File: src/rtl/ring_monitor.sv
// rtl/ring_monitor.sv - one-hot ring counter supervisor with rotation check and resync
// Verifies rotation, counts revolutions/errors, reloads the ring after repeated bad samples.
module ring_monitor #(
  parameter int WIDTH     = 4,
  parameter int REV_W     = 16,
  parameter int ERR_LIMIT = 3
) (
  input  logic             in_clk,
  input  logic             in_rst_n,
  input  logic             in_en,
  input  logic [WIDTH-1:0] in_q,
  input  logic             in_err_ack,
  output logic             o_clr,
  output logic             o_prst,
  output logic             o_locked,
  output logic             o_err,
  output logic             o_err_sticky,
  output logic [REV_W-1:0] o_rev_cnt,
  output logic [7:0]       o_err_cnt
);

  localparam int BAD_W = (ERR_LIMIT < 2) ? 1 : $clog2(ERR_LIMIT + 1);
  localparam logic [WIDTH-1:0] RING_TOP = {1'b1, {(WIDTH-1){1'b0}}};
  localparam logic [WIDTH-1:0] RING_BOT = {{(WIDTH-1){1'b0}}, 1'b1};

  typedef enum logic [2:0] {SEEK, LOCK, FAULT, RESYNC, SETTLE} state_t;

  state_t           state, state_n;
  logic [WIDTH-1:0] prev, prev_n, exp_q;
  logic [BAD_W-1:0] bad, bad_n, bad_inc;
  logic             one_hot, err_hit, rev_hit;
  logic             err_q, sticky_q;
  logic [REV_W-1:0] rev_q;
  logic [7:0]       err_cnt_q;

  assign exp_q   = {prev[0], prev[WIDTH-1:1]};
  assign one_hot = $onehot(in_q);
  assign bad_inc = bad + BAD_W'(1);

  always_comb begin
    state_n = state;
    prev_n  = prev;
    bad_n   = bad;
    err_hit = 1'b0;
    rev_hit = 1'b0;
    case (state)
      SEEK, FAULT: begin
        if (in_en) begin
          if (one_hot) begin
            prev_n  = in_q;
            bad_n   = '0;
            state_n = LOCK;
          end else begin
            bad_n = bad_inc;
            if (bad_inc >= BAD_W'(ERR_LIMIT)) state_n = RESYNC;
          end
        end
      end
      LOCK: begin
        if (in_en) begin
          if (in_q == exp_q) begin
            prev_n  = in_q;
            rev_hit = (prev == RING_BOT) && (in_q == RING_TOP);
          end else begin
            err_hit = 1'b1;
            bad_n   = BAD_W'(1);
            state_n = (ERR_LIMIT == 1) ? RESYNC : FAULT;
          end
        end
      end
      RESYNC:  state_n = SETTLE;
      SETTLE: begin
        bad_n   = '0;
        state_n = SEEK;
      end
      default: state_n = SEEK;
    endcase
  end

  always_ff @(posedge in_clk) begin
    if (!in_rst_n) begin
      state     <= SEEK;
      prev      <= '0;
      bad       <= '0;
      err_q     <= 1'b0;
      sticky_q  <= 1'b0;
      rev_q     <= '0;
      err_cnt_q <= '0;
    end else begin
      state <= state_n;
      prev  <= prev_n;
      bad   <= bad_n;
      err_q <= err_hit;
      // A new error outranks a simultaneous acknowledge.
      if (err_hit) begin
        sticky_q <= 1'b1;
        if (err_cnt_q != 8'hFF) err_cnt_q <= err_cnt_q + 8'd1;
      end else if (in_err_ack) begin
        sticky_q <= 1'b0;
      end
      if (rev_hit) rev_q <= rev_q + REV_W'(1);
    end
  end

  assign o_clr        = (state == RESYNC);
  assign o_prst       = (state == RESYNC);
  assign o_locked     = (state == LOCK);
  assign o_err        = err_q;
  assign o_err_sticky = sticky_q;
  assign o_rev_cnt    = rev_q;
  assign o_err_cnt    = err_cnt_q;

endmodule

File: config.mk
export PLATFORM = asap7
export DESIGN_NAME = ring_monitor
export DESIGN_NICKNAME = d
export VERILOG_FILES = /design/src/rtl/ring_monitor.sv
export SDC_FILE = /design/constraint.sdc
export NUM_CORES = 1
export LEC_CHECK = 0
export BUFFER_PORTS_ARGS = -buffer_cell BUFx3_ASAP7_75t_R
export CORE_ASPECT_RATIO = 2
export CORE_UTILIZATION = 61
export CORNER = TC
export DETAILED_ROUTE_END_ITERATION = 8
export GPL_TIMING_DRIVEN = 0
export PLACE_DENSITY = 0.87
export RECOVER_POWER = 100
export SYNTH_ARGS = -nofsm -noshare
export SYNTH_HDL_FRONTEND = slang
export SYNTH_SLANG_ARGS = --single-unit
File: constraint.sdc
# times in ps, capacitances in fF
create_clock -name in_clk -period 602 [get_ports in_clk]
set_input_delay 30.1 -clock in_clk [delete_from_list [all_inputs] [get_ports in_clk]]
set_output_delay 30.1 -clock in_clk [all_outputs]
set_load 1 [all_outputs]
### Word level (Yosys, flattened, before mapping)

Index checks and enable logic that the tools add are counted.

| operators by class | value |
|---|---|
| add/sub/neg operators | 6 |
| magnitude comparators | 1 |
| equal/unequal tests | 15 |
| multiplexer cells | 24 |
| reductions and logical operators | 10 |

Operators by type and width:

| kind | number |
|---|---|
| $add 16x1->16 const B | 1 |
| $mux 4 | 4 |
| $mux 3 | 5 |
| $pmux 3 s3 | 1 |
| $add 8x1->8 const B | 1 |
| $mux 1 | 8 |
| $mux 2 | 4 |
| $ne 2x2->1 const B | 4 |
| $ne 8x8->1 const B | 1 |
| $pmux 4 s2 | 1 |
| $reduce_and 4->1 | 2 |
| $eq 3x1->1 const B | 2 |
| $eq 3x2->1 const B | 2 |
| $pmux 2 s3 | 1 |
| $reduce_and 5->1 | 1 |
| $add 1x1->2 | 2 |
| $eq 4x1->1 const B | 1 |
| $eq 4x4->1 | 1 |
| $eq 4x4->1 const B | 1 |
| $reduce_bool 2->1 | 2 |
| $add 2x2->3 | 1 |
| $eq 3x3->1 const B | 1 |
| $logic_not 3->1 | 1 |
| $ne 3x3->1 const B | 1 |
| other kinds (7) | 7 |

| storage, ports and cells | value |
|---|---|
| register bits | 35 |
| input port bits | 8 |
| output and inout port bits | 29 |
| logic and storage cells | 63 |

### Depth between registers and ports, before layout

Gate-level depths: netlist of the first run.

| logic depth | value |
|---|---|
| word-level depth | 6 |
| depth in mapped cells | 7 |
| gate-level depth less buffers | 6 |

### Worst setup path before layout of the first run

Ideal clock, no wire load.

| path | value |
|---|---|
| path kind | flip-flop to flip-flop |
| start | reg rev_q[2] (netlist: o_rev_cnt[2]) |
| end | reg rev_q[13] (netlist: o_rev_cnt[13]) |
| setup time | 5.7 ps |
| data arrival time | 282.6 ps |
| setup slack | 313.7 ps |
| cell stages (with the launch flop) | 7 |
| buffers on the path | 1 |
| clock period less this slack | 288.3 ps |
| cells stage by stage | DFFHQNx1 > OR5x1 > OR5x1 > OR4x1 > BUFx6f > OA211x2 > AO21x2 |

| between the ends | value |
|---|---|
| word-level cells in the longest chain between the ends | 1 |

Ends and longest elaborated chain:

| what | line | RTL |
|---|---|---|
| from (decl) | 33 | `logic [REV_W-1:0] rev_q;` |
| from (signal assigned) | 101 | `if (rev_hit) rev_q <= rev_q + REV_W'(1);` |
| $add 16x1->16 | 101 |  |

Every way passes these cells.
A chain may end at the register's enable or synchronous reset.

### Worst setup path in the final report of the first run

Ends and elaborated chain as after synthesis.

==> results of run 1 <==
## logic make-up after synthesis
logic type             count (synthesis)  share of synthesized area (%)
XOR/XNOR                              22                           12.1
AO/OA/AOI/OAI                         30                           11.6
flip-flops                            35                           35.0
AND/OR/NAND/NOR                       95                           31.5
buffers and inverters                 56                           9.74
## flip-flops by register name, summed over array words and instances, names as in the netlist
name and cells:
o_rev_cnt 16, o_err_cnt 8, prev 4, state 3
bad 2, o_err 1, o_err_sticky 1
## cell usage after synthesis (2+ instances only)
master,number,area (sq um)
INVx1,45,1.97
AND3x1,7,0.612
OAI21x1,2,0.233
OA21x2,7,0.714
AND2x2,25,2.19
AND5x1,9,1.05
AO21x1,3,0.262
NAND2x1,6,0.525
NOR2x1,10,0.875
XNOR2x2,20,3.21
AO21x2,3,0.306
OR4x2,2,0.233
DFFHQNx1,35,10.2
NOR3x1,2,0.321
OR3x1,7,0.612
AND4x1,8,0.816
BUFx2,10,0.729
OR5x1,4,0.467
OA211x2,9,1.05
OR4x1,13,1.33
AOI21x1,2,0.233
OR2x2,2,0.175
## final cells by class
| class | instances | area [sq um] | share of cell area (%) |
|---|---|---|---|
| flip-flops and latches | 35 | 10.2 | 29.5 |
| clock buffers | 8 | 0.671 | 1.94 |
| inverters | 45 | 1.97 | 5.70 |
| plain buffers | 11 | 0.802 | 2.32 |
| well taps | 70 | 2.04 | 5.91 |
| repair buffers | 36 | 2.71 | 7.85 |
| multi-input cells | 147 | 16.1 | 46.7 |
## worst register-to-register path, stage by stage (launching register included)
cell and delay, ps:
DFFHQNx1 68, OR5x1 59, OR5x1 50, OR4x1 39, BUFx2 34, OA211x2 40, AO21x2 26
## metrics by stage
step | setup slack (ps) | instances | util (%)
after floorplan | 314 | 238 | -
after global placement | 306 | 343 | 74.7
after detailed placement | 304 | 343 | 74.7
after CTS | 297 | 351 | 76.1
after global routing | 279 | 352 | 75.2
final | 286 | 352 | 75.2
## power by group
part           leakage (nW)  switching, mW  total [mW]  internal [mW]
clock                 0.682         0.0231      0.0392         0.0161
combinational          24.4         0.0137      0.0267         0.0130
sequential             7.70        0.00188      0.0740         0.0721
## path summary, 6_finish.rpt
check,start,end,slack [ps],cells past startpoint
hold reg to reg,o_err_cnt[7]$_SDFFE_PN0P_,o_err_cnt[6]$_SDFFE_PN0P_,59,1
setup reg to reg,o_rev_cnt[2]$_SDFFE_PN0P_,o_rev_cnt[13]$_SDFFE_PN0P_,286,6
setup / recovery,o_rev_cnt[2]$_SDFFE_PN0P_,o_rev_cnt[13]$_SDFFE_PN0P_,286,6
hold / removal,in_rst_n,state[2]$_SDFFE_PN0P_,6,2
## metal layers
metal / wire length, um / up-vias / GRT usage (%)
M7: 0 / - / 0
M2: 182 / 1196 / 14.9
M6: 0 / 0 / 0
M1: - / 887 / -
M4: 34 / 28 / 2.71
M5: 22 / 0 / 3.06
M3: 320 / 97 / 21.2
## placed cells by master, fill, tap and decap left out, types with 7 or more instances in the layout
cell / instances
INVx1: 45
OA211x2: 9
AND5x1: 9
OR3x1: 7
BUFx2: 47
AND2x2: 25
DFFHQNx1: 35
AND4x1: 8
NOR2x1: 10
XNOR2x2: 20
OR4x1: 13
OA21x2: 7
AND3x1: 7
==> impl_metrics.yaml, run 1 <==
run_status:
  status: "completed"
job:
  maxCapViolCount: 0
clock_network:
  cts.path.max_buffers: 2
  cts_tree: "built"
  clock_sinks: 35
  clk_pin_slew_worst_paths_ps: 33
  cts-resized-gates: 0
  cts_hold_buf: 0
  root_buffer: "BUFx2"
  htreeDepth: 2
  post-cts-setup-buffers: 0
  insertion_delay_ps: 52
  numCtsBuffers: 5
critical_path:
  worstPathRequired_ps: 653
  cpPeakStageDelay_ps: 68
  path_cells: "OR5x1, OR5x1, OR4x1, BUFx2, OA211x2, AO21x2"
  cp.arrival_ps: 367
  crit_top_cell: "OR5x1"
  critical_path.top_delay_family: "simple AND/OR/NAND/NOR gates"
  worstSetupEndpointType: "flip-flop"
  critPathMaxFanout: 9
  worstSetupPathType: "reg2reg"
  path_buf_inv: 1
  slowest_stage: "DFFHQNx1"
  cp-start-kind: "flip-flop"
global_route:
  grt_pass1_vias: 2173
  grt_use_total_pct: 8.73
  grt_pass1_wl_um: 923
  grt_max_degree: 11
  grt_overflow: 0
detailed_routing:
  drt_iter0_markers: 44
  drt-total-wl_um: 560
  firstDrtPassIters: 2
  drc: 0
  drt-vias-per-instance: 6.27
  drt-wirelength-per-cell_um: 1.59
  ant_nets: 0
  num_vias: 2208
synth:
  async_flop_share_pct: 0
  synthCells: 238
  synth_area_sq_um: 29.2
  synth_cell_types: 29
  synth-seq-area-share_pct: 35.0
  avgSynthCellArea_sq_um: 0.123
  syn_nets: 246
  synth-main-ff-cell: "DFFHQNx1"
  synth_warnings: 1
  ys_seq_elements: 35
sta:
  post-route-min-period_ps: 316
  rsz0062_at_grt: "false"
  fin_crit_sh_pct: 52.5
  hold_slack_ps: 5.88
  relSlewSlack_pct: 80.2
  tns_ps: 0
  fmaxAchievable_ghz: 3.16
  tightest_slew_ps: 63.2
  clock_skew_ps: 4.40
  drv_slew: 0
  hold_violations: 0
  setup_viol: 0
layout:
  fin_nets: 289
  drive_gt1_share_pct: 44.0
  final_area_sq_um: 34.5
  antenna_cells: 0
  syn2layout_area_growth_pct: 18.3
  nFillCells: 263
placement:
  place_congestion: 0.520
  dpl_cell_area_sq_um: 34.3
  dp_hpwl_um: 433
  port_buffers: 35
die:
  dieWidth_um: 6.89
  io_pins: 37
  fp.coreArea_sq_um: 45.9
  start_util_pct: 63.6
  die_area_sq_um: 81.2
  row_count: 35
  die_h_um: 11.8
power_and_ir_drop:
  ir_drop_uv: 1720
  powerDensity_nw_per_um2: 4050
  p_leak_nw: 32.8
  power.total_mw: 0.140
worst_hold_path:
  min_path_type: "in2reg"
No activity file was read; power rests on OpenSTA's default activity.
==> inputs of run 2 (changes only) <==
--- a/config.mk
+++ b/config.mk
@@ -5,13 +5,14 @@
 export SDC_FILE = /design/constraint.sdc
 export NUM_CORES = 1
 export LEC_CHECK = 0
+export ABC_AREA = 1
 export BUFFER_PORTS_ARGS = -buffer_cell BUFx3_ASAP7_75t_R
 export CORE_ASPECT_RATIO = 2
-export CORE_UTILIZATION = 61
+export CORE_UTILIZATION = 53
 export CORNER = TC
 export DETAILED_ROUTE_END_ITERATION = 8
 export GPL_TIMING_DRIVEN = 0
-export PLACE_DENSITY = 0.87
+export PLACE_DENSITY = 0.79
 export RECOVER_POWER = 100
 export SYNTH_ARGS = -nofsm -noshare
 export SYNTH_HDL_FRONTEND = slang
==> constraint.sdc (replaced) <==
# times in ps, capacitances in fF
create_clock -name in_clk -period 290 [get_ports in_clk]
set_input_delay 14.5 -clock in_clk [delete_from_list [all_inputs] [get_ports in_clk]]
set_output_delay 14.5 -clock in_clk [all_outputs]
set_load 1 [all_outputs]
==> impl_metrics.yaml, run 2 <==
run_status:
  status: "completed"
critical_path:
  critical_path.top_delay_family: "buffers and inverters"
  worstSetupEndpointType: "flip-flop"
  cpPeakStageDelay_ps: 67
  cp-start-kind: "flip-flop"
  worstPathRequired_ps: 331
  cp.arrival_ps: 321
  worstSetupPathType: "reg2reg"
  path_buf_inv: 3
  path_cells: "INVx2, AND3x4, BUFx6f, NAND3x2, NOR2x2, BUFx2, OAI21x1, AOI21x1"
  critPathMaxFanout: 10
  slowest_stage: "DFFHQNx1"
synth:
  syn_nets: 314
  synth_area_leaders: "DFFHQNx1 (27%), AOI21x1 (12%), NAND2x1 (9.8%)"
  synth-seq-area-share_pct: 26.6
  synth_warnings: 1
  synth_cell_types: 26
  synth_top_area_share_pct: 26.6
  ys_seq_elements: 35
  synth_area_sq_um: 38.4
  synth-main-ff-cell: "DFFHQNx1"
  synthCells: 306
  async_flop_share_pct: 0
  avgSynthCellArea_sq_um: 0.125
  netlist_top_cells_count: "INVx1 (45), NAND2x1 (43), AOI21x1 (38), DFFHQNx1 (35), NOR2x1 (31)"
  synth_top_area_cell: "DFFHQNx1"
  yosysMostFrequentCell: "INVx1"
detailed_routing:
  drt_iter0_markers: 40
  drt-total-wl_um: 624
  firstDrtPassIters: 4
  ant_nets: 0
  drt-wirelength-per-cell_um: 1.42
  drc: 0
  drt-vias-per-instance: 5.64
  num_vias: 2476
global_route:
  grt_overflow: 0
  grt_use_total_pct: 7.32
  grt_pass1_vias: 2534
  grt_pass1_wl_um: 1080
  grt_max_degree: 11
sta:
  drv_slew: 0
  hold_slack_ps: 6.99
  clock_skew_ps: 2.68
  tns_ps: 0
  fin_crit_sh_pct: 96.5
  hold_violations: 0
  fmaxAchievable_ghz: 3.57
  rsz0062_at_grt: "false"
  relSlewSlack_pct: 67.9
  post-route-min-period_ps: 280
  tightest_slew_ps: 103
  setup_slack_ps: 10.1
  setup_viol: 0
clock_network:
  post-cts-setup-buffers: 0
  numCtsBuffers: 5
  cts_tree: "built"
  clock_sinks: 35
  clk_pin_slew_worst_paths_ps: 20
  root_buffer: "BUFx4"
  cts.path.max_buffers: 2
  insertion_delay_ps: 54
  htreeDepth: 2
layout:
  layout.cells.non_filler: 439
  postLayoutCoreUtil_pct: 62.7
  final_area_sq_um: 44.3
  antenna_cells: 0
  fin_nets: 360
  final_cell_mix: "INVx1 (45), NAND2x1 (43), BUFx2 (41)"
  largest_reg_flops: 16
  layout_commonest_cell: "INVx1"
  drive_gt1_share_pct: 27.9
  syn2layout_area_growth_pct: 15.4
placement:
  port_buffers: 31
  dp_hpwl_um: 503
  dpl_cell_area_sq_um: 43.6
  dp.cells: 425
  pre_cts_slack_ps: 8.49
  place_congestion: 0.511
power_and_ir_drop:
  power.total_mw: 0.299
  powerDensity_nw_per_um2: 6750
  ir_drop_uv: 1940
  p_leak_nw: 37.2
die:
  die_h_um: 14.0
  die_area_sq_um: 112
  start_util_pct: 54.4
  io_pins: 37
  row_count: 44
  fp.coreArea_sq_um: 70.6
  dieWidth_um: 8.02
worst_hold_path:
  min_path_type: "in2reg"
job:
  maxCapViolCount: 0
run 2: cell count changes after synthesis, sizes merged, moves of 7 or more:
cell / previous run / this run
NOR2: 10 / 38
NAND3: 0 / 21
OR3: 7 / 0
NAND2: 6 / 45
XNOR2: 21 / 4
OAI21: 2 / 22
OR4: 15 / 0
AND2: 25 / 4
OA211: 9 / 0
AND5: 9 / 0
AND4: 8 / 0
XOR2: 1 / 21
AOI21: 2 / 38
run 2: routing by layer:
layer	part of all wire (%)	wire length, um	vias up	GRT usage [%]
M1	-	-	1039	-
M2	38	239	1331	14.9
M3	53	328	84	15.9
M4	5.8	36	22	2.13
M5	3.0	19	0	2.41
M6	0	0	0	0
M7	0	0	-	0
run 2: timing repair:
action,CTS,global route
setup endpoints to repair,0,7
gates resized for setup,0,1
hold buffers,8,0
endpoints found under the hold margin,10,0
run 2: final cells by class:
cell class / count / area (sq um)
Sequential cell: 35 / 10.2
Buffer: 12 / 1.31
Tap cell: 88 / 2.57
Fill cell: 414 / 26.3
Inverter: 48 / 2.14
Clock buffer: 6 / 0.583
Timing Repair Buffer: 39 / 2.90
Multi-Input combinational cell: 211 / 24.6
run 2: worst min-delay path, delay by kind of cell:
kind | cells | cell delay [ps]
buf+inv | 2 | 35
simple gates | 1 | 15
compound gates | 1 | 11
run 2: final timing paths:
check | start | cells past startpoint | slack, ps | endpoint
worst max-delay path | state[0]$_SDFFE_PN0P_ | 8 | 10 | o_rev_cnt[9]$_SDFFE_PN0P_
worst min-delay path | in_q[2] | 4 | 7 | prev[2]$_SDFFE_PN0P_
worst max register to register | state[0]$_SDFFE_PN0P_ | 8 | 10 | o_rev_cnt[9]$_SDFFE_PN0P_
worst min register to register | o_err_cnt[7]$_SDFFE_PN0P_ | 1 | 54 | o_err_cnt[7]$_SDFFE_PN0P_
run 2: report_power, final:
part,internal (mW),switching (mW),total (mW)
logic,0.0272,0.0387,0.0659
clock network,0.0347,0.0447,0.0795
registers,0.148,0.00524,0.153
total,0.210,0.0887,0.299
run 2: logic make-up (layout without fill, tap and decap cells):
logic type,Yosys count,in the layout,share of synthesized area (%)
and+or+nand+nor,117,117,33.2
xor gates and xnor gates,25,25,10.6
DFF,35,35,26.6
buffers and inverters,60,105,9.05
AOI/OAI and AO/OA,69,69,20.5
==> inputs of run 3 (changes only) <==
--- a/config.mk
+++ b/config.mk
@@ -7,7 +7,6 @@
 export LEC_CHECK = 0
 export ABC_AREA = 1
 export BUFFER_PORTS_ARGS = -buffer_cell BUFx3_ASAP7_75t_R
-export CORE_ASPECT_RATIO = 2
 export CORE_UTILIZATION = 53
 export CORNER = TC
 export DETAILED_ROUTE_END_ITERATION = 8
==> impl_metrics.yaml, run 3 (synthesized netlist as in run 2, its figures left out) <==
critical_path:
  cp-start-kind: "flip-flop"
  critPathMaxFanout: 10
  path_buf_inv: 3
  cpPeakStageDelay_ps: 77
  slowest_stage: "DFFHQNx1"
  worstSetupPathType: "reg2reg"
  path_cells: "AND3x4, BUFx6f, NAND3x2, INVx2, NAND2x2, BUFx4f, NAND2x1, AOI21x1"
  critical_path.top_delay_family: "simple AND/OR/NAND/NOR gates"
  worstSetupEndpointType: "flip-flop"
  worstPathRequired_ps: 328
  cp.arrival_ps: 320
power_and_ir_drop:
  swShare_pct: 28.6
  intPower_mw: 0.236
  p_leak_nw: 38.2
  powerDensity_nw_per_um2: 7480
  ir_drop_uv: 2370
  p_clk_share_pct: 33.5
  pwr-share-comb_pct: 20.3
  power.total_mw: 0.330
  seqPwrFrac_pct: 46.2
  switchingPower_mw: 0.0943
layout:
  fin_nets: 361
  largest_reg_flops: 16
  antenna_cells: 0
  syn2layout_area_growth_pct: 15.1
  final_cell_mix: "INVx1 (45), BUFx2 (44), NAND2x1 (42)"
  final_area_sq_um: 44.1
  layout_commonest_cell: "INVx1"
  drive_gt1_share_pct: 28.8
clock_network:
  cts_tree: "built"
  clock_sinks: 35
  root_buffer: "BUFx2"
  cts.path.max_buffers: 2
  htreeDepth: 2
  numCtsBuffers: 5
  insertion_delay_ps: 53
  clk_pin_slew_worst_paths_ps: 35
detailed_routing:
  drt-wirelength-per-cell_um: 1.47
  drt-total-wl_um: 610
  drt-vias-per-instance: 5.94
  firstDrtPassIters: 3
  ant_nets: 0
  drt_iter0_markers: 32
  num_vias: 2469
  drc: 0
placement:
  pre_cts_slack_ps: 9.01
  dpl_cell_area_sq_um: 42.9
  dp_hpwl_um: 476
  place_congestion: 0.521
  port_buffers: 31
sta:
  hold_slack_ps: 5.34
  clock_skew_ps: 4.73
  hold_violations: 0
  setup_viol: 0
  post-route-min-period_ps: 282
  relSlewSlack_pct: 69.5
  tightest_slew_ps: 97.8
  tns_ps: 0
  rsz0062_at_grt: "false"
  fmaxAchievable_ghz: 3.54
  setup_slack_ps: 7.75
  drv_slew: 0
  fin_crit_sh_pct: 97.3
die:
  die_h_um: 10.5
  fp.coreArea_sq_um: 71.0
  start_util_pct: 54.1
  dieWidth_um: 10.5
  io_pins: 37
  die_area_sq_um: 110
  row_count: 31
global_route:
  grt_pass1_vias: 2464
  grt_pass1_wl_um: 1040
  grt_use_total_pct: 7.21
  grt_max_degree: 12
  grt_overflow: 0
run_status:
  status: "completed"
worst_hold_path:
  min_path_type: "in2reg"
job:
  maxCapViolCount: 0
[run 3: cell count changes in the layout (fill, tap and decap cells not counted), moves of 2 or more]
| cell | change |
|---|---|
| BUFx2 | +3 |
| BUFx3 | +2 |
| BUFx10 | +3 |
| BUFx4 | -5 |
[run 3: what timing repair did]
action	CTS	global route
hold buffers	8	0
resized for setup	0	2
endpoints found under the hold margin	10	0
setup buffers	0	1
endpoints found under the setup margin	0	15
[run 3: layout make-up]
type / count / area (sq um)
Fill cell: 421 / 26.8
Buffer: 12 / 1.33
Timing Repair Buffer: 40 / 2.99
Multi-Input combinational cell: 211 / 24.7
Clock buffer: 8 / 0.977
Tap cell: 62 / 1.81
Inverter: 48 / 2.14
Sequential cell: 35 / 10.2
[run 3: worst min-delay path, delay by kind of cell]
| family | cells | cell delay [ps] |
|---|---|---|
| AO/OA/AOI/OAI | 1 | 11 |
| buffers and inverters | 2 | 35 |
| AND/OR/NAND/NOR | 1 | 15 |
[run 3: metal layers]
layer / vias up / track usage (%) / routed length [um]
M7: - / 0 / 0
M6: 0 / 0 / 0
M5: 0 / 2.26 / 20
M4: 24 / 2.72 / 45
M3: 88 / 14.7 / 303
M2: 1315 / 15.3 / 241
M1: 1042 / - / -
[run 3: power by group through the flow]
| stage | sequential [mW] | combinational (mW) | clock, mW |
|---|---|---|---|
| 6_report | 0.153 | 0.0670 | 0.111 |
| 3_3_place_gp | 0.159 | 0.0647 | 0 |
| 2_1_floorplan | 0.159 | 0.0580 | 0 |
| 5_1_grt | 0.153 | 0.0703 | 0.115 |
| 3_5_place_dp | 0.159 | 0.0653 | 0 |
| 4_1_cts | 0.153 | 0.0673 | 0.111 |
[run 3: worst paths after layout]
path | slack (ps) | start | endpoint | cells past startpoint
worst max-delay path | 8 | state[1]$_SDFFE_PN0P_ | o_rev_cnt[1]$_SDFFE_PN0P_ | 8
worst max register to register | 8 | state[1]$_SDFFE_PN0P_ | o_rev_cnt[1]$_SDFFE_PN0P_ | 8
worst min-delay path | 5 | in_q[2] | prev[2]$_SDFFE_PN0P_ | 4
worst min register to register | 54 | o_err_cnt[7]$_SDFFE_PN0P_ | o_err_cnt[7]$_SDFFE_PN0P_ | 1
[run 3: per-stage QoR]
| stage | utilization [%] | cells |
|---|---|---|
| 5_1_grt | 62.2 | 416 |
| 6_report | 62.2 | 416 |
| 2_1_floorplan | - | 306 |
| 3_5_place_dp | 60.4 | 399 |
| 4_1_cts | 62.6 | 415 |
| 3_3_place_gp | 60.4 | 399 |
